The PDK used here is ASAP7 with modified .lib files: the timing, capacitance and power values were changed, while the .lef, .gds and wire RC files are unchanged. All results below are for the modified .lib, and differ from what the original PDK gives.

===== config.mk =====
export PLATFORM = asap7
export DESIGN_NAME = alu_writeback
export DESIGN_NICKNAME = d
export VERILOG_FILES = /design/src/rtl/alu_writeback_pkg.sv /design/src/rtl/alu_writeback_status_reg.sv /design/src/rtl/alu_writeback.sv
export SDC_FILE = /design/constraint.sdc
export NUM_CORES = 1
export LEC_CHECK = 0
export BUFFER_PORTS_ARGS = -buffer_cell BUFx2_ASAP7_75t_R
export CAP_MARGIN = 20
export CORE_ASPECT_RATIO = 0.7
export CORE_MARGIN = 1
export CORE_UTILIZATION = 46
export CORNER = TC
export CTS_BUF_LIST = BUFx8_ASAP7_75t_R BUFx16f_ASAP7_75t_R
export CTS_CLUSTER_SIZE = 20
export DETAILED_ROUTE_END_ITERATION = 6
export PLACE_DENSITY = 0.79
export SYNTH_ARGS = -nofsm -noshare
export SYNTH_HDL_FRONTEND = slang
export SYNTH_SLANG_ARGS = --single-unit
export TC_NLDM_LIB_FILES = /design/modified/asap7sc7p5t_AO_RVT_TT_nldm_211120.lib /design/modified/asap7sc7p5t_INVBUF_RVT_TT_nldm_220122.lib /design/modified/asap7sc7p5t_OA_RVT_TT_nldm_211120.lib /design/modified/asap7sc7p5t_SIMPLE_RVT_TT_nldm_211120.lib /design/modified/asap7sc7p5t_SEQ_RVT_TT_nldm_220123.lib
export TNS_END_PERCENT = 10

===== constraint.sdc =====
# times in ps, capacitances in fF
create_clock -name clk -period 200 [get_ports clk]
set_input_delay 0 -clock clk [delete_from_list [all_inputs] [get_ports clk]]
set_output_delay 0 -clock clk [all_outputs]
set_load 0.5 [all_outputs]

===== src/rtl/alu_writeback_pkg.sv =====
// Shared types and encodings for the ALU result write-back stage.
package alu_writeback_pkg;

  typedef enum logic [1:0] {
    ST_IDLE = 2'd0,
    ST_WR_A = 2'd1,
    ST_WR_B = 2'd2
  } wb_state_e;

  // in_wr codes; 3 behaves like WR_SWAP
  localparam logic [1:0] WR_NONE   = 2'd0;
  localparam logic [1:0] WR_A_ONLY = 2'd1;
  localparam logic [1:0] WR_SWAP   = 2'd2;

  localparam logic [1:0] SR_NONE = 2'd0;
  localparam logic [1:0] SR_LOAD = 2'd1;
  localparam logic [1:0] SR_XOR  = 2'd2;

  localparam int FLAG_Z = 0;
  localparam int FLAG_S = 1;
  localparam int FLAG_C = 2;
  localparam int FLAG_W = 3;

endpackage


===== src/rtl/alu_writeback_status_reg.sv =====
// {C,S,Z} status register: per-flag masked update, load or XOR from the
// status operand, and jump predicates derived from the stored flags only.
module alu_writeback_status_reg
  import alu_writeback_pkg::*;
(
  input  logic              clk,
  input  logic              rst_n,
  input  logic              upd_i,
  input  logic [FLAG_W-1:0] fmask_i,
  input  logic [FLAG_W-1:0] flags_i,
  input  logic [1:0]        sr_op_i,
  input  logic [FLAG_W-1:0] sr_val_i,
  output logic [FLAG_W-1:0] status_o,
  output logic              cond_z_o,
  output logic              cond_s_o,
  output logic              cond_zs_o
);

  logic [FLAG_W-1:0] status_q;
  logic [FLAG_W-1:0] status_d;
  logic [FLAG_W-1:0] masked_upd;

  genvar gi;
  generate
    for (gi = 0; gi < FLAG_W; gi++) begin : g_mask
      assign masked_upd[gi] = fmask_i[gi] ? flags_i[gi] : status_q[gi];
    end
  endgenerate

  // Status-register ops take priority over the flag mask
  always_comb begin
    status_d = status_q;
    if (upd_i) begin
      case (sr_op_i)
        SR_LOAD: status_d = sr_val_i;
        SR_XOR:  status_d = status_q ^ sr_val_i;
        SR_NONE: status_d = masked_upd;
        default: status_d = masked_upd;
      endcase
    end
  end

  always_ff @(posedge clk or negedge rst_n) begin
    if (!rst_n) begin
      status_q <= '0;
    end else begin
      status_q <= status_d;
    end
  end

  assign status_o  = status_q;
  assign cond_z_o  = status_q[FLAG_Z];
  assign cond_s_o  = status_q[FLAG_S];
  assign cond_zs_o = status_q[FLAG_Z] | status_q[FLAG_S];

endmodule


===== src/rtl/alu_writeback.sv =====
// Accepts one ALU result per handshake, issues zero, one or two registered
// register-file write beats, and maintains the {C,S,Z} status flags.
module alu_writeback
  import alu_writeback_pkg::*;
#(
  parameter int WORD_W = 20,
  parameter int ADDR_W = 4
) (
  input  logic              clk,
  input  logic              rst_n,
  input  logic              in_valid,
  output logic              in_ready,
  input  logic              in_mode,
  input  logic [WORD_W-1:0] in_res_a,
  input  logic [WORD_W-1:0] in_res_b,
  input  logic [ADDR_W-1:0] in_dst_a,
  input  logic [ADDR_W-1:0] in_dst_b,
  input  logic [1:0]        in_wr,
  input  logic              in_zero,
  input  logic              in_sign,
  input  logic              in_carry,
  input  logic [2:0]        in_fmask,
  input  logic [1:0]        in_sr_op,
  input  logic [2:0]        in_sr_val,
  output logic              wb_valid,
  input  logic              wb_ready,
  output logic [ADDR_W-1:0] wb_addr,
  output logic [WORD_W-1:0] wb_data,
  output logic [2:0]        status,
  output logic              cond_z,
  output logic              cond_s,
  output logic              cond_zs
);

  localparam int HALF_W = WORD_W / 2;
  localparam logic [WORD_W-1:0] HALF_MASK = {{(WORD_W-HALF_W){1'b0}}, {HALF_W{1'b1}}};

  wb_state_e         state_q, state_d;
  logic              wb_valid_q, wb_valid_d;
  logic [ADDR_W-1:0] wb_addr_q, wb_addr_d;
  logic [WORD_W-1:0] wb_data_q, wb_data_d;
  logic [ADDR_W-1:0] dst_b_q, dst_b_d;
  logic [WORD_W-1:0] res_b_q, res_b_d;
  logic              swap_q, swap_d;

  logic              transfer;
  logic [WORD_W-1:0] res_a_m;
  logic [WORD_W-1:0] res_b_m;
  logic [2:0]        flags;

  // Gating with rst_n keeps in_ready low during reset while still allowing
  // a transfer on the very first edge after release.
  assign in_ready = rst_n && (state_q == ST_IDLE);
  assign transfer = in_valid && in_ready;

  // Half-word masking is applied at capture so the write beats need no mode
  assign res_a_m = in_mode ? in_res_a : (in_res_a & HALF_MASK);
  assign res_b_m = in_mode ? in_res_b : (in_res_b & HALF_MASK);

  assign flags = {in_carry, in_sign, in_zero};

  always_comb begin
    state_d    = state_q;
    wb_valid_d = wb_valid_q;
    wb_addr_d  = wb_addr_q;
    wb_data_d  = wb_data_q;
    dst_b_d    = dst_b_q;
    res_b_d    = res_b_q;
    swap_d     = swap_q;
    case (state_q)
      ST_IDLE: begin
        if (transfer && (in_wr != WR_NONE)) begin
          state_d    = ST_WR_A;
          wb_valid_d = 1'b1;
          wb_addr_d  = in_dst_a;
          wb_data_d  = res_a_m;
          dst_b_d    = in_dst_b;
          res_b_d    = res_b_m;
          swap_d     = (in_wr != WR_A_ONLY);
        end
      end
      ST_WR_A: begin
        if (wb_ready) begin
          if (swap_q) begin
            state_d   = ST_WR_B;
            wb_addr_d = dst_b_q;
            wb_data_d = res_b_q;
          end else begin
            state_d    = ST_IDLE;
            wb_valid_d = 1'b0;
          end
        end
      end
      ST_WR_B: begin
        if (wb_ready) begin
          state_d    = ST_IDLE;
          wb_valid_d = 1'b0;
        end
      end
      default: begin
        state_d    = ST_IDLE;
        wb_valid_d = 1'b0;
      end
    endcase
  end

  always_ff @(posedge clk or negedge rst_n) begin
    if (!rst_n) begin
      state_q    <= ST_IDLE;
      wb_valid_q <= 1'b0;
      wb_addr_q  <= '0;
      wb_data_q  <= '0;
      dst_b_q    <= '0;
      res_b_q    <= '0;
      swap_q     <= 1'b0;
    end else begin
      state_q    <= state_d;
      wb_valid_q <= wb_valid_d;
      wb_addr_q  <= wb_addr_d;
      wb_data_q  <= wb_data_d;
      dst_b_q    <= dst_b_d;
      res_b_q    <= res_b_d;
      swap_q     <= swap_d;
    end
  end

  assign wb_valid = wb_valid_q;
  assign wb_addr  = wb_addr_q;
  assign wb_data  = wb_data_q;

  alu_writeback_status_reg u_status_reg (
    .clk       (clk),
    .rst_n     (rst_n),
    .upd_i     (transfer),
    .fmask_i   (in_fmask),
    .flags_i   (flags),
    .sr_op_i   (in_sr_op),
    .sr_val_i  (in_sr_val),
    .status_o  (status),
    .cond_z_o  (cond_z),
    .cond_s_o  (cond_s),
    .cond_zs_o (cond_zs)
  );

endmodule


===== asap7_excerpts/config.mk =====
# Some lines of asap7/config.mk
# The design's config.mk overrides what is set with ?=.
export DONT_USE_CELLS          = *x1p*_ASAP7* *xp*_ASAP7*
export DONT_USE_CELLS          += SDF* ICG*
export IO_PLACER_H             ?= M4
export IO_PLACER_V             ?= M5
export PLACE_DENSITY ?= 0.60
export MIN_ROUTING_LAYER       ?= M2
export MIN_CLK_ROUTING_LAYER   ?= M4
export MAX_ROUTING_LAYER       ?= M7

===== asap7_excerpts/tech.lef =====
# Some lines of asap7/lef/asap7_tech_1x_201209.lef
LAYER M1
  TYPE ROUTING ;
  DIRECTION VERTICAL ;
  PITCH 0.036 ;
  WIDTH 0.018 ;
END M1
LAYER M2
  TYPE ROUTING ;
  DIRECTION HORIZONTAL ;
  WIDTH 0.018 ;
  PITCH 0.045 0.036 ;
END M2
LAYER M3
  TYPE ROUTING ;
  DIRECTION VERTICAL ;
  PITCH 0.036 ;
  WIDTH 0.018 ;
END M3
LAYER M4
  TYPE ROUTING ;
  DIRECTION HORIZONTAL ;
  PITCH 0.048 ;
  WIDTH 0.024 ;
END M4
LAYER M5
  TYPE ROUTING ;
  DIRECTION VERTICAL ;
  PITCH 0.048 ;
  WIDTH 0.024 ;
END M5
LAYER M6
  TYPE ROUTING ;
  DIRECTION HORIZONTAL ;
  PITCH 0.064 ;
  WIDTH 0.032 ;
END M6
LAYER M7
  TYPE ROUTING ;
  DIRECTION VERTICAL ;
  PITCH 0.064 ;
  WIDTH 0.032 ;
  TYPE ROUTING ;
  DIRECTION VERTICAL ;
END M7
# Some lines of asap7/lef/asap7sc7p5t_28_R_1x_220121a.lef
SITE asap7sc7p5t
  CLASS CORE ;
  SIZE 0.054 BY 0.270 ;
END asap7sc7p5t

===== asap7_excerpts/setRC.tcl =====
# Some lines of asap7/setRC.tcl
# Resistance in kohm and capacitance in fF, per um of wire. Final timing uses extracted values instead.
set_layer_rc -layer M2 -resistance 4.62311E-02 -capacitance 1.84542E-01
set_layer_rc -layer M3 -resistance 3.63251E-02 -capacitance 1.53955E-01
set_layer_rc -layer M4 -resistance 2.03083E-02 -capacitance 1.89434E-01
set_layer_rc -layer M5 -resistance 1.93005E-02 -capacitance 1.71593E-01
set_layer_rc -layer M6 -resistance 1.18619E-02 -capacitance 1.76146E-01
set_layer_rc -layer M7 -resistance 1.25311E-02 -capacitance 1.47030E-01
set_wire_rc -signal -resistance 3.23151E-02 -capacitance 1.73323E-01
set_wire_rc -clock -resistance 5.13971E-02 -capacitance 1.44549E-01

===== asap7_excerpts/modified/cells.lib =====
/* Modified .lib (not the original ASAP7 values) */
/* Excerpt of the modified library that the flow read. Cells: for some kinds of gate, the type with
   the most total area after synthesis. Some cells of the worst setup path after synthesis are
   included. Some of that path's arcs have their delay table, with only the index points near the
   path's slews and loads. Where several tables fit an arc's edges, the slowest sets its delay;
   tables that set no delay on this path are left out. Further tables are examples, with their first
   few index points only. All files have the units and conditions of the first. Everything else is
   left out. */
/* /design/modified/asap7sc7p5t_AO_RVT_TT_nldm_211120.lib (modified) */
library (asap7sc7p5t_AO_RVT_TT_nldm_211120) {
  delay_model : table_lookup;
  capacitive_load_unit (1,ff);
  leakage_power_unit : "1pW";
  time_unit : "1ps";
  voltage_unit : "1V";
  input_threshold_pct_fall : 50;
  input_threshold_pct_rise : 50;
  nom_voltage : 0.7;
  output_threshold_pct_fall : 50;
  output_threshold_pct_rise : 50;
  slew_lower_threshold_pct_fall : 10;
  slew_lower_threshold_pct_rise : 10;
  slew_upper_threshold_pct_fall : 90;
  slew_upper_threshold_pct_rise : 90;
  lu_table_template (delay_template_7x7_x1) {
    variable_1 : input_net_transition;
    variable_2 : total_output_net_capacitance;
  }
  power_lut_template (power_template_7x7_x1) {
    variable_1 : input_transition_time;
    variable_2 : total_output_net_capacitance;
  }
  cell (AOI21x1_ASAP7_75t_R) {
    area : 0.11664;
    leakage_power () {
      value : 68.5579;
    }
    pin (Y) {
      direction : output;
      function : "(!A1 * !B) + (!A2 * !B)";
      timing () {
        related_pin : "B";
        timing_sense : negative_unate;
        timing_type : combinational;
        when : "(A1 * !A2)";
        cell_rise (delay_template_7x7_x1) {
          index_1 ("5, 10");
          index_2 ("0.36, 0.72, 1.44");
          values ( \
            "6.07337, 7.09051, 9.08709", \
            "7.11024, 8.11033, 10.1431" \
          );
        }
      }
      internal_power () {
        related_pin : "B";
        when : "(!A1 * !A2)";
        rise_power (power_template_7x7_x1) {
          index_1 ("5, 10, 20");
          index_2 ("0.36, 0.72");
          values ( \
            "0.388095, 0.394134", \
            "0.379305, 0.386816", \
            "0.378905, 0.378811" \
          );
        }
      }
    }
    pin (A1) {
      direction : input;
      capacitance : 0.85664;
      rise_capacitance : 0.846099;
      fall_capacitance : 0.85664;
    }
    pin (A2) {
      direction : input;
      capacitance : 0.741733;
      rise_capacitance : 0.741733;
      fall_capacitance : 0.741098;
    }
    pin (B) {
      direction : input;
      capacitance : 0.873465;
      rise_capacitance : 0.873465;
      fall_capacitance : 0.871948;
    }
  }
  cell (AOI22x1_ASAP7_75t_R) {
    area : 0.1458;
    pin (Y) {
      direction : output;
      function : "(!A1 * !B1) + (!A1 * !B2) + (!A2 * !B1) + (!A2 * !B2)";
      timing () {
        related_pin : "A2";
        timing_sense : negative_unate;
        timing_type : combinational;
        when : "(A1 * !B1 * B2)";
        cell_fall (delay_template_7x7_x1) {
          index_1 ("20, 40");
          index_2 ("0.72, 1.44");
          values ( \
            "8.40496, 10.2619", \
            "10.7541, 13.2241" \
          );
        }
      }
    }
    pin (A1) {
      direction : input;
      capacitance : 0.824863;
      rise_capacitance : 0.824863;
      fall_capacitance : 0.811341;
    }
    pin (A2) {
      direction : input;
      capacitance : 0.928212;
      rise_capacitance : 0.928166;
      fall_capacitance : 0.928212;
    }
    pin (B1) {
      direction : input;
      capacitance : 0.75264;
      rise_capacitance : 0.75264;
      fall_capacitance : 0.751914;
    }
    pin (B2) {
      direction : input;
      capacitance : 0.86344;
      rise_capacitance : 0.852652;
      fall_capacitance : 0.86344;
    }
  }
}
/* /design/modified/asap7sc7p5t_INVBUF_RVT_TT_nldm_220122.lib (modified) */
library (asap7sc7p5t_INVBUF_RVT_TT_nldm_211120) {
  lu_table_template (delay_template_7x7_x1) {
    variable_1 : input_net_transition;
    variable_2 : total_output_net_capacitance;
  }
  cell (BUFx2_ASAP7_75t_R) {
    area : 0.0729;
    leakage_power () {
      value : 109.141;
    }
    pin (Y) {
      direction : output;
      function : "A";
      timing () {
        related_pin : "A";
        timing_sense : positive_unate;
        timing_type : combinational;
        cell_rise (delay_template_7x7_x1) {
          index_1 ("5, 10, 20");
          index_2 ("5.76, 11.52, 23.04");
          values ( \
            "18.0482, 25.9202, 41.4616", \
            "19.299, 27.1241, 42.6484", \
            "21.4439, 29.2671, 44.8235" \
          );
        }
      }
    }
    pin (A) {
      direction : input;
      capacitance : 0.496879;
      rise_capacitance : 0.496879;
      fall_capacitance : 0.496834;
    }
  }
  cell (INVx1_ASAP7_75t_R) {
    area : 0.04374;
    leakage_power () {
      value : 23.0215;
    }
    pin (Y) {
      direction : output;
      function : "!A";
    }
    pin (A) {
      direction : input;
      capacitance : 0.607529;
      rise_capacitance : 0.607529;
      fall_capacitance : 0.607254;
    }
  }
  cell (INVx2_ASAP7_75t_R) {
    area : 0.05832;
    pin (Y) {
      direction : output;
      function : "!A";
      timing () {
        related_pin : "A";
        timing_sense : negative_unate;
        timing_type : combinational;
        cell_rise (delay_template_7x7_x1) {
          index_1 ("20, 40");
          index_2 ("2.88, 5.76");
          values ( \
            "11.2626, 15.7932", \
            "15.2635, 21.1365" \
          );
        }
      }
    }
    pin (A) {
      direction : input;
      capacitance : 1.16895;
      rise_capacitance : 1.16895;
      fall_capacitance : 1.16778;
    }
  }
}
/* /design/modified/asap7sc7p5t_OA_RVT_TT_nldm_211120.lib (modified) */
library (asap7sc7p5t_OA_RVT_TT_nldm_211120) {
  lu_table_template (delay_template_7x7_x1) {
    variable_1 : input_net_transition;
    variable_2 : total_output_net_capacitance;
  }
  power_lut_template (power_template_7x7_x1) {
    variable_1 : input_transition_time;
    variable_2 : total_output_net_capacitance;
  }
  cell (OA211x2_ASAP7_75t_R) {
    area : 0.11664;
    pin (Y) {
      direction : output;
      function : "(A1 * B * C) + (A2 * B * C)";
      timing () {
        related_pin : "A2";
        timing_sense : positive_unate;
        timing_type : combinational;
        cell_fall (delay_template_7x7_x1) {
          index_1 ("10, 20");
          index_2 ("1.44, 2.88");
          values ( \
            "20.3899, 22.8443", \
            "22.192, 24.6436" \
          );
        }
      }
    }
    pin (A1) {
      direction : input;
      capacitance : 0.444164;
      rise_capacitance : 0.439642;
      fall_capacitance : 0.444164;
    }
    pin (A2) {
      direction : input;
      capacitance : 0.470386;
      rise_capacitance : 0.470152;
      fall_capacitance : 0.470386;
    }
    pin (B) {
      direction : input;
      capacitance : 0.358369;
      rise_capacitance : 0.358369;
      fall_capacitance : 0.35267;
    }
    pin (C) {
      direction : input;
      capacitance : 0.368053;
      rise_capacitance : 0.368053;
      fall_capacitance : 0.360229;
    }
  }
  cell (OAI21x1_ASAP7_75t_R) {
    area : 0.11664;
    leakage_power () {
      value : 103.663;
    }
    pin (Y) {
      direction : output;
      function : "(!A1 * !A2) + (!B)";
      internal_power () {
        related_pin : "B";
        when : "(!A1 * A2)";
        rise_power (power_template_7x7_x1) {
          index_1 ("5, 10, 20");
          index_2 ("0.72, 1.44");
          values ( \
            "0.346816, 0.350541", \
            "0.336714, 0.343461", \
            "0.332324, 0.334296" \
          );
        }
      }
    }
    pin (A1) {
      direction : input;
      capacitance : 1.01228;
      rise_capacitance : 1.01228;
      fall_capacitance : 0.998316;
    }
    pin (A2) {
      direction : input;
      capacitance : 0.866772;
      rise_capacitance : 0.866772;
      fall_capacitance : 0.866704;
    }
    pin (B) {
      direction : input;
      capacitance : 1.13813;
      rise_capacitance : 1.13618;
      fall_capacitance : 1.13813;
    }
  }
}
/* /design/modified/asap7sc7p5t_SIMPLE_RVT_TT_nldm_211120.lib (modified) */
library (asap7sc7p5t_SIMPLE_RVT_TT_nldm_211120) {
  lu_table_template (delay_template_7x7_x1) {
    variable_1 : input_net_transition;
    variable_2 : total_output_net_capacitance;
  }
  cell (AND3x1_ASAP7_75t_R) {
    area : 0.08748;
    leakage_power () {
      value : 47.3572;
    }
    pin (Y) {
      direction : output;
      function : "(A * B * C)";
      timing () {
        related_pin : "A";
        timing_sense : positive_unate;
        timing_type : combinational;
        cell_rise (delay_template_7x7_x1) {
          index_1 ("5, 10, 20");
          index_2 ("0.72, 1.44");
          values ( \
            "12.9229, 15.1545", \
            "13.6874, 15.9469", \
            "15.3784, 17.573" \
          );
        }
      }
    }
    pin (A) {
      direction : input;
      capacitance : 0.436419;
      rise_capacitance : 0.435935;
      fall_capacitance : 0.436419;
    }
    pin (B) {
      direction : input;
      capacitance : 0.409231;
      rise_capacitance : 0.409231;
      fall_capacitance : 0.400415;
    }
    pin (C) {
      direction : input;
      capacitance : 0.408695;
      rise_capacitance : 0.408695;
      fall_capacitance : 0.399065;
    }
  }
  cell (NAND2x1_ASAP7_75t_R) {
    area : 0.08748;
    leakage_power () {
      value : 62.9525;
    }
    pin (Y) {
      direction : output;
      function : "(!A) + (!B)";
      timing () {
        related_pin : "A";
        timing_sense : negative_unate;
        timing_type : combinational;
        cell_rise (delay_template_7x7_x1) {
          index_1 ("5, 10, 20");
          index_2 ("0.72, 1.44, 2.88");
          values ( \
            "5.81118, 7.47113, 10.7088", \
            "6.7718, 8.48624, 11.7131", \
            "8.82039, 10.5025, 13.7693" \
          );
        }
      }
    }
    pin (A) {
      direction : input;
      capacitance : 0.821852;
      rise_capacitance : 0.821852;
      fall_capacitance : 0.791796;
    }
    pin (B) {
      direction : input;
      capacitance : 0.821975;
      rise_capacitance : 0.82074;
      fall_capacitance : 0.821975;
    }
  }
  cell (NOR2x1_ASAP7_75t_R) {
    area : 0.08748;
    leakage_power () {
      value : 32.0045;
    }
    pin (Y) {
      direction : output;
      function : "(!A * !B)";
      timing () {
        related_pin : "A";
        timing_sense : negative_unate;
        timing_type : combinational;
        cell_rise (delay_template_7x7_x1) {
          index_1 ("5, 10, 20");
          index_2 ("0.72, 1.44, 2.88");
          values ( \
            "7.31197, 9.52236, 13.8769", \
            "8.49657, 10.7244, 15.1015", \
            "10.3774, 12.8564, 17.257" \
          );
        }
      }
    }
    pin (A) {
      direction : input;
      capacitance : 0.781061;
      rise_capacitance : 0.75172;
      fall_capacitance : 0.781061;
    }
    pin (B) {
      direction : input;
      capacitance : 0.7934;
      rise_capacitance : 0.7934;
      fall_capacitance : 0.791474;
    }
  }
  cell (OR3x1_ASAP7_75t_R) {
    area : 0.08748;
    leakage_power () {
      value : 66.187;
    }
    pin (Y) {
      direction : output;
      function : "(A) + (B) + (C)";
      timing () {
        related_pin : "A";
        timing_sense : positive_unate;
        timing_type : combinational;
        cell_rise (delay_template_7x7_x1) {
          index_1 ("5, 10, 20");
          index_2 ("0.72, 1.44, 2.88");
          values ( \
            "8.7811, 10.8009, 14.6393", \
            "9.88706, 11.903, 15.7475", \
            "11.7846, 13.8054, 17.6541" \
          );
        }
      }
    }
    pin (A) {
      direction : input;
      capacitance : 0.443632;
      rise_capacitance : 0.443632;
      fall_capacitance : 0.442059;
    }
    pin (B) {
      direction : input;
      capacitance : 0.414797;
      rise_capacitance : 0.406307;
      fall_capacitance : 0.414797;
    }
    pin (C) {
      direction : input;
      capacitance : 0.415011;
      rise_capacitance : 0.40573;
      fall_capacitance : 0.415011;
    }
  }
  cell (TIEHIx1_ASAP7_75t_R) {
    area : 0.04374;
    leakage_power () {
      value : 0.534868;
    }
    pin (H) {
      direction : output;
      function : "1";
    }
  }
  cell (XNOR2x2_ASAP7_75t_R) {
    area : 0.16038;
    leakage_power () {
      value : 120.634;
    }
    pin (Y) {
      direction : output;
      function : "(A * B) + (!A * !B)";
      timing () {
        related_pin : "A";
        timing_sense : positive_unate;
        timing_type : combinational;
        when : "B";
        cell_rise (delay_template_7x7_x1) {
          index_1 ("5, 10");
          index_2 ("1.44, 2.88, 5.76");
          values ( \
            "13.6299, 15.9301, 19.8804", \
            "14.3485, 16.6485, 20.5995" \
          );
        }
      }
    }
    pin (A) {
      direction : input;
      capacitance : 0.680859;
      rise_capacitance : 0.677875;
      fall_capacitance : 0.680859;
    }
    pin (B) {
      direction : input;
      capacitance : 0.658244;
      rise_capacitance : 0.658244;
      fall_capacitance : 0.585039;
    }
  }
}
/* /design/modified/asap7sc7p5t_SEQ_RVT_TT_nldm_220123.lib (modified) */
library (asap7sc7p5t_SEQ_RVT_TT_nldm_220123) {
  lu_table_template (delay_template_7x7) {
    variable_1 : input_net_transition;
    variable_2 : total_output_net_capacitance;
  }
  power_lut_template (passive_power_template_7x1) {
    variable_1 : input_transition_time;
  }
  cell (DFFASRHQNx1_ASAP7_75t_R) {
    area : 0.37908;
    leakage_power () {
      value : 155.82;
    }
    pin (QN) {
      direction : output;
      function : "IQN";
      timing () {
        related_pin : "CLK";
        timing_sense : non_unate;
        timing_type : rising_edge;
        cell_fall (delay_template_7x7) {
          index_1 ("5, 10");
          index_2 ("2.88, 5.76");
          values ( \
            "50.4121, 60.484", \
            "51.7091, 61.7809" \
          );
        }
      }
    }
    pin (CLK) {
      direction : input;
      capacitance : 0.393464;
      rise_capacitance : 0.393464;
      fall_capacitance : 0.391932;
      internal_power () {
        when : "(!D * !RESETN * !SETN * !QN)";
        rise_power (passive_power_template_7x1) {
          index_1 ("5, 10, 20");
          values ( \
            "0.38984, 0.385598, 0.378473" \
          );
        }
      }
    }
    pin (D) {
      direction : input;
      capacitance : 0.477427;
      rise_capacitance : 0.477427;
      fall_capacitance : 0.474942;
    }
    pin (RESETN) {
      direction : input;
      capacitance : 0.628821;
      rise_capacitance : 0.628821;
      fall_capacitance : 0.626725;
    }
    pin (SETN) {
      direction : input;
      capacitance : 0.917532;
      rise_capacitance : 0.915654;
      fall_capacitance : 0.917532;
    }
    ff (IQN,IQNN) {
      clear : "!SETN";
      clocked_on : "CLK";
      next_state : "!D";
      preset : "!RESETN";
    }
  }
}

(results with the modified .lib)
### After elaboration in Yosys (flattened, before gate mapping)

Index checks and enable logic that the tools add are counted.

* input port bits: 66
* flip-flop bits (word level): 55
* output and inout bits: 32

* multiplexer cells: 24
* bitwise gates (word level): 2
* eq/ne operators: 10
* reduce and logical (&&, ||, !) cells: 16

Operators with widths (count)
* 20-bit 2-to-1 mux: 5
* 20-bit case mux with 2 select lines: 1
* 4-bit 2-to-1 mux: 3
* 3-bit nonzero test: 3
* 2-bit 2-to-1 mux: 4
* 2-bit inequality test (second input constant): 4
* 4-bit case mux with 2 select lines: 1
* 2-bit AND reduction: 4
* 4-bit AND reduction: 2
* 1-bit 2-to-1 mux: 7
* 2-bit case mux with 3 select lines: 1
* 3-bit case mux with 2 select lines: 1
* 2-bit by 1-bit equality test with 1-bit output (second input constant): 2
* 2-bit equality test (second input constant): 2
* 2-bit by 1-bit inequality test with 1-bit output (second input constant): 2
* 2-bit nonzero test: 2
* 1-bit logical AND: 3
* 1-bit case mux with 3 select lines: 1
* 3-bit AND reduction: 1
* 3-bit bitwise XOR: 1
* 2-bit zero test: 1
* 1-bit bitwise OR: 1

### Longest topological paths before layout

* word-level depth: 6
* depth in mapped cells: 7
* mapped depth without buffers: 4

### Hierarchy

A second synthesis with hierarchy kept.

* cells, all modules: 335
* area total of the unflattened synthesis: 44.629 um^2

Modules (own cells, without submodules)
* alu_writeback: times used 1, cells each 303, area each 40.387 um^2, sequential area each 19.712 um^2
* alu_writeback_status_reg: times used 1, cells each 32, area each 4.243 um^2, sequential area each 1.137 um^2

### Worst setup path before layout

OpenSTA, ideal clock, no wires.

* path type: register -> register
* from: register state_q[0]
* to: register wb_data_q[16], in the netlist wb_data[16]
* cell stages (with the launch flop): 6
* data required time: 185.9 ps
* library setup time: 14.1 ps
* arrival time: 126.7 ps
* slack: 59.1 ps
* buffers on the path: 1
* period minus slack after synthesis: 140.9 ps
* cells stage by stage: DFFASRHQNx1 -> INVx2 -> BUFx2 -> AOI22x1 -> OA211x2 -> AOI21x1

* cells in the longest elaborated chain, start to end: 6

RTL lines
* start, declared: line alu_writeback.sv:38 `wb_state_e state_q, state_d;`
* start signal, assigned: line alu_writeback.sv:117 `state_q <= state_d;`
* 2-bit zero test: line alu_writeback.sv:53, alu_writeback.sv:70
* 1-bit logical AND: line alu_writeback.sv:53 `assign in_ready = rst_n && (state_q == ST_IDLE);`
* 1-bit logical AND: line alu_writeback.sv:54 `assign transfer = in_valid && in_ready;`
* 1-bit logical AND: line alu_writeback.sv:72 `if (transfer && (in_wr != WR_NONE)) begin`
* 2-bit by 1-bit inequality test with 1-bit output (no line)
* 4-bit AND reduction (no line)
* end signal, assigned: line alu_writeback.sv:120 `wb_data_q <= wb_data_d;`
* end, declared: line alu_writeback.sv:41 `logic [WORD_W-1:0] wb_data_q, wb_data_d;`

Several ways; a longest one is shown, not always the timed one.
A chain may end at the register's enable or synchronous reset.

### Worst setup path after layout

* from: register state_q[0]
* to: register wb_data_q[15], in the netlist wb_data[15]

The elaborated chain is that of the path after synthesis.

### Cells and area after synthesis, for the excerpt's cell types

Cells by type
* DFFASRHQNx1: count 55, total area 20.849 um^2
* AOI21x1: count 26, total area 3.033 um^2
* OAI21x1: count 21, total area 2.449 um^2
* AND3x1: count 26, total area 2.274 um^2
* INVx1: count 41, total area 1.793 um^2
* OR3x1: count 19, total area 1.662 um^2
* BUFx2: count 22, total area 1.604 um^2
* AOI22x1: count 10, total area 1.458 um^2
* OA211x2: count 11, total area 1.283 um^2
* NOR2x1: count 14, total area 1.225 um^2
* XNOR2x2: count 3, total area 0.481 um^2
* NAND2x1: count 4, total area 0.350 um^2
* INVx2: count 1, total area 0.058 um^2
* TIEHIx1: count 1, total area 0.044 um^2
* types not in the excerpt (11): count 61, total area 5.978 um^2
* all cells: count 315, total area 44.542 um^2

### Cell delays on the worst setup path before layout

OpenSTA, ideal clock, no wires.

* path type: register -> register
* launch clock arrival: 0.0 ps

Arcs
* DFFASRHQNx1: pins CLK -> QN, transitions rise -> fall, slew at the input 0.0 ps, load 3.46 fF, cell delay 51.1 ps, arrival at the output 51.1 ps
* INVx2: pins A -> Y, transitions fall -> rise, slew at the input 31.4 ps, load 3.85 fF, cell delay 15.3 ps, arrival at the output 66.5 ps
* BUFx2: pins A -> Y, transitions rise -> rise, slew at the input 18.3 ps, load 8.65 fF, cell delay 25.0 ps, arrival at the output 91.5 ps
* AOI22x1: pins A2 -> Y, transitions rise -> fall, slew at the input 28.2 ps, load 0.47 fF, cell delay 8.6 ps, arrival at the output 100.1 ps
* OA211x2: pins A2 -> Y, transitions fall -> fall, slew at the input 10.4 ps, load 0.87 fF, cell delay 19.5 ps, arrival at the output 119.6 ps
* AOI21x1: pins B -> Y, transitions fall -> rise, slew at the input 8.5 ps, load 0.48 fF, cell delay 7.1 ps, arrival at the output 126.7 ps

* arrival time: 126.7 ps
* data required time: 185.9 ps
* slack: 59.1 ps

(results with the modified .lib)
==> impl_metrics.csv <==
group,metric,value,unit
floorplanning,die_w,13.8,um
cts,path_clk_slew,13,ps
place,dp_hpwl,722,um
setup_path,timing.setup.critical_path_class,"reg -> reg",
route,m4RoutedLength,116,um
setup_path,startpoint_type,"flip-flop",
cts,cts-hold-fix-buffers,99,
route,wirelength_m2,398,um
cts,worst_skew_pair.late_latency,33,ps
layout,final_design_area_no_fill,62.6,um^2
cts,cts_root_buf,"BUFx8_ASAP7_75t_R",
yosys,ys_warn_count,1,
floorplanning,starting_density_of_the_core,46.9,%
yosys,yosysSeqAreaShare,46.8,%
yosys,postSynthAreaPerCell,0.141,um^2
sta,finalSetupViolations,0,
sta,timing.final.crit_share,88.8,%
yosys,flip_flop_and_latch_count_after_synthesis,55,
setup_path,reg2reg_from,"state_q[0]",
layout,final_layout_size_suffix_gt1_share,42.9,%
floorplanning,rows,30,
layout,n_antenna_cell,0,
sta,worst-slew-pin-transition,116,ps
sta,maxSlewViolCount,0,
route,first_pass_iters,4,
cts,postCtsSetupRepairBufs,0,
sta,fin_setup_tns,0,ps
setup_path,end_kind,"flip-flop",
outcome,outcome,"finished, final reports clean",
route,drc_errors,0,
place,buffer_ports.inserted,97,
sta,grt_setup_unrepaired,"no",
route,sum_of_m3_wire_segment_lengths_after_detailed_routing,459,um
layout,most-common-layout-cells,"BUFx2_ASAP7_75t_R (196), DFFASRHQNx1_ASAP7_75t_R (55), TIEHIx1_ASAP7_75t_R (55)",
cts,cts-root-to-sink-buffers,2,
cts,tritoncts.num_buffers,5,
setup_path,timing.reg2reg.worst_path_depth,4,
sta,hold_viol,0,
power_and_ir_drop,pd_cells,27300,mW/mm^2
floorplanning,die_area,141,um^2
floorplanning,placeable_core_region,94.9,um^2
yosys,post_synth_num_cell_types,25,
power_and_ir_drop,power_leakage,0.0280,uW
layout,layout.cells.most_common,"BUFx2_ASAP7_75t_R",
yosys,synthesis.instances,315,
yosys,postSynth.topFlopCell,"DFFASRHQNx1_ASAP7_75t_R",
hold_path,hold_path_end,"dst_b_q[1]",
yosys,share_of_flip_flops_with_an_asynchronous_set_or_reset,100,%
layout,final_net_count,613,
setup_path,critical_path_arrival,196,ps
layout,syn2layout_area_growth,40.5,%
route,route.detailed.wl_per_inst,1.67,um
sta,postLayoutSetupSlackWorst,22.5,ps
place,cell_area_placed,53.8,um^2
global_route,total_global_routing_overflow,0,
route,drt.antenna.violating_nets,0,
hold_path,timing.hold.worst_path_depth,4,
floorplanning,die_y,10.2,um
setup_path,worstReg2RegEnd,"wb_data[15]",
hold_path,tightest_hold_check_type,"in -> reg",
sta,clock-skew-final,2.31,ps
place,preCtsSetupSlack,23.9,ps
job,timing.max_cap.violations,0,
hold_path,hold_start,"in_dst_b[1]",
global_route,grt_pass1_wl,1640,um
place,gp_routability_congestion,0.555,
cts,cts_repair_resize_count,0,
cts,clock_tree_from_tritoncts,"built",
cts,cts-htree-levels,2,
power_and_ir_drop,peakVddDrop,0.00759,V
global_route,maximum_number_of_pins_on_one_net_before_global_route_repair,57,
layout,fillCellCount,479,
global_route,grt_pass1_vias,3487,
sta,slew-limit-headroom,63.7,%
setup_path,cp_required,218,ps
route,wl,1010,um
setup_path,crit_path_max_fanout,25,
route,vias_per_cell,6.20,
floorplanning,num_io_pins,98,
route,detail_route.iter0.violations,146,
setup_path,r2r_slack,22,ps
sta,fmax,5630,MHz
sta,final.min_clock_period,178,ps
yosys,synth.cell_area,44.5,um^2
route,overall_via_count_from_detail_route,3767,
global_route,globalRouteTotalUtil,9.00,%
cts,clock-sinks,55,
==> kinds of logic (layout without fill, tap and decap cells) <==
logic type             after synthesis  in the layout  share of synthesized area (%)
buffers and inverters               74            253                           10.0
XOR/XNOR                             4              4                           1.44
other                                1             55                         0.0982
flip-flops                          55             55                           46.8
AO/OA/AOI/OAI                      101            101                           25.2
AND/OR/NAND/NOR                     80             80                           16.4
==> cell usage after synthesis, types with 2 or more instances <==
| cell | n | share of area (%) |
|---|---|---|
| AND3x1_ASAP7_75t_R | 26 | 5.1 |
| AND4x1_ASAP7_75t_R | 10 | 2.3 |
| AND4x2_ASAP7_75t_R | 5 | 1.3 |
| AO21x1_ASAP7_75t_R | 29 | 5.7 |
| AO22x1_ASAP7_75t_R | 2 | 0.59 |
| AOI21x1_ASAP7_75t_R | 26 | 6.8 |
| AOI22x1_ASAP7_75t_R | 10 | 3.3 |
| BUFx2_ASAP7_75t_R | 22 | 3.6 |
| BUFx3_ASAP7_75t_R | 7 | 1.4 |
| BUFx6f_ASAP7_75t_R | 2 | 0.65 |
| DFFASRHQNx1_ASAP7_75t_R | 55 | 47 |
| INVx1_ASAP7_75t_R | 41 | 4.0 |
| NAND2x1_ASAP7_75t_R | 4 | 0.79 |
| NOR2x1_ASAP7_75t_R | 14 | 2.7 |
| OA211x2_ASAP7_75t_R | 11 | 2.9 |
| OAI21x1_ASAP7_75t_R | 21 | 5.5 |
| OR2x2_ASAP7_75t_R | 2 | 0.39 |
| OR3x1_ASAP7_75t_R | 19 | 3.7 |
| XNOR2x2_ASAP7_75t_R | 3 | 1.1 |
==> power breakdown <==
group	internal, uW	total (uW)	switching, uW
sequential	713	807	94.3
clock	197	293	95.7
combinational	390	606	215
==> flip-flops by register name (all words and copies together), names as in the netlist <==
register	count
wb_data	20
res_b_q	20
swap_q	1
wb_valid	1
dst_b_q	4
state_q	2
wb_addr	4
u_status_reg.status_o	3
==> through the flow <==
stage | hold slack, ps | std cells | utilization [%] | total power, uW
after detailed placement | 10.8 | 501 | 56.7 | 1360
after floorplan | -15.9 | 369 | - | 1200
after global routing | 1.82 | 608 | 65.9 | 1760
after CTS | 1.19 | 608 | 65.9 | 1710
final | 1.68 | 608 | 65.9 | 1710
after global placement | 10.6 | 501 | 56.7 | 1350
==> worst max-delay path, stage by stage, from the launching register on <==
cell and delay [ps]:
DFFASRHQNx1_ASAP7_75t_R 54, INVx2_ASAP7_75t_R 16, OA21x2_ASAP7_75t_R 30, NAND2x1_ASAP7_75t_R 40, AOI21x1_ASAP7_75t_R 16
==> how the worst max path moves through the flow <==
stage / slack [ps] / from / end
global route: 16 / state_q[0] / wb_data[2]
finish: 22 / state_q[0] / wb_data[15]
global placement: 31 / state_q[0] / wb_data[4]
CTS: 26 / state_q[0] / wb_data[0]
floorplan: 59 / state_q[0] / wb_data[16]
detailed placement: 24 / state_q[0] / wb_data[0]
==> metal layers <==
metal	share of wire [%]	global-route usage [%]	up-vias
M3	45	16.6	262
M6	0	0	0
M4	11	2.84	53
M2	39	22.0	1973
M1	-	-	1479
M7	0	0	-
M5	3.8	2.70	0
==> cell type report <==
cell class | instances | area, um^2 | area share (%)
Timing Repair Buffer | 203 | 15.0 | 23.9
Inverter | 42 | 1.85 | 2.96
Tap cell | 60 | 1.75 | 2.80
Multi-Input combinational cell | 185 | 19.2 | 30.6
Sequential cell | 55 | 20.8 | 33.3
Clock inverter | 1 | 0.0583 | 0.0932
Clock buffer | 7 | 1.52 | 2.42
Tie cell | 55 | 2.41 | 3.85
Power figures use the tool's default switching activity.
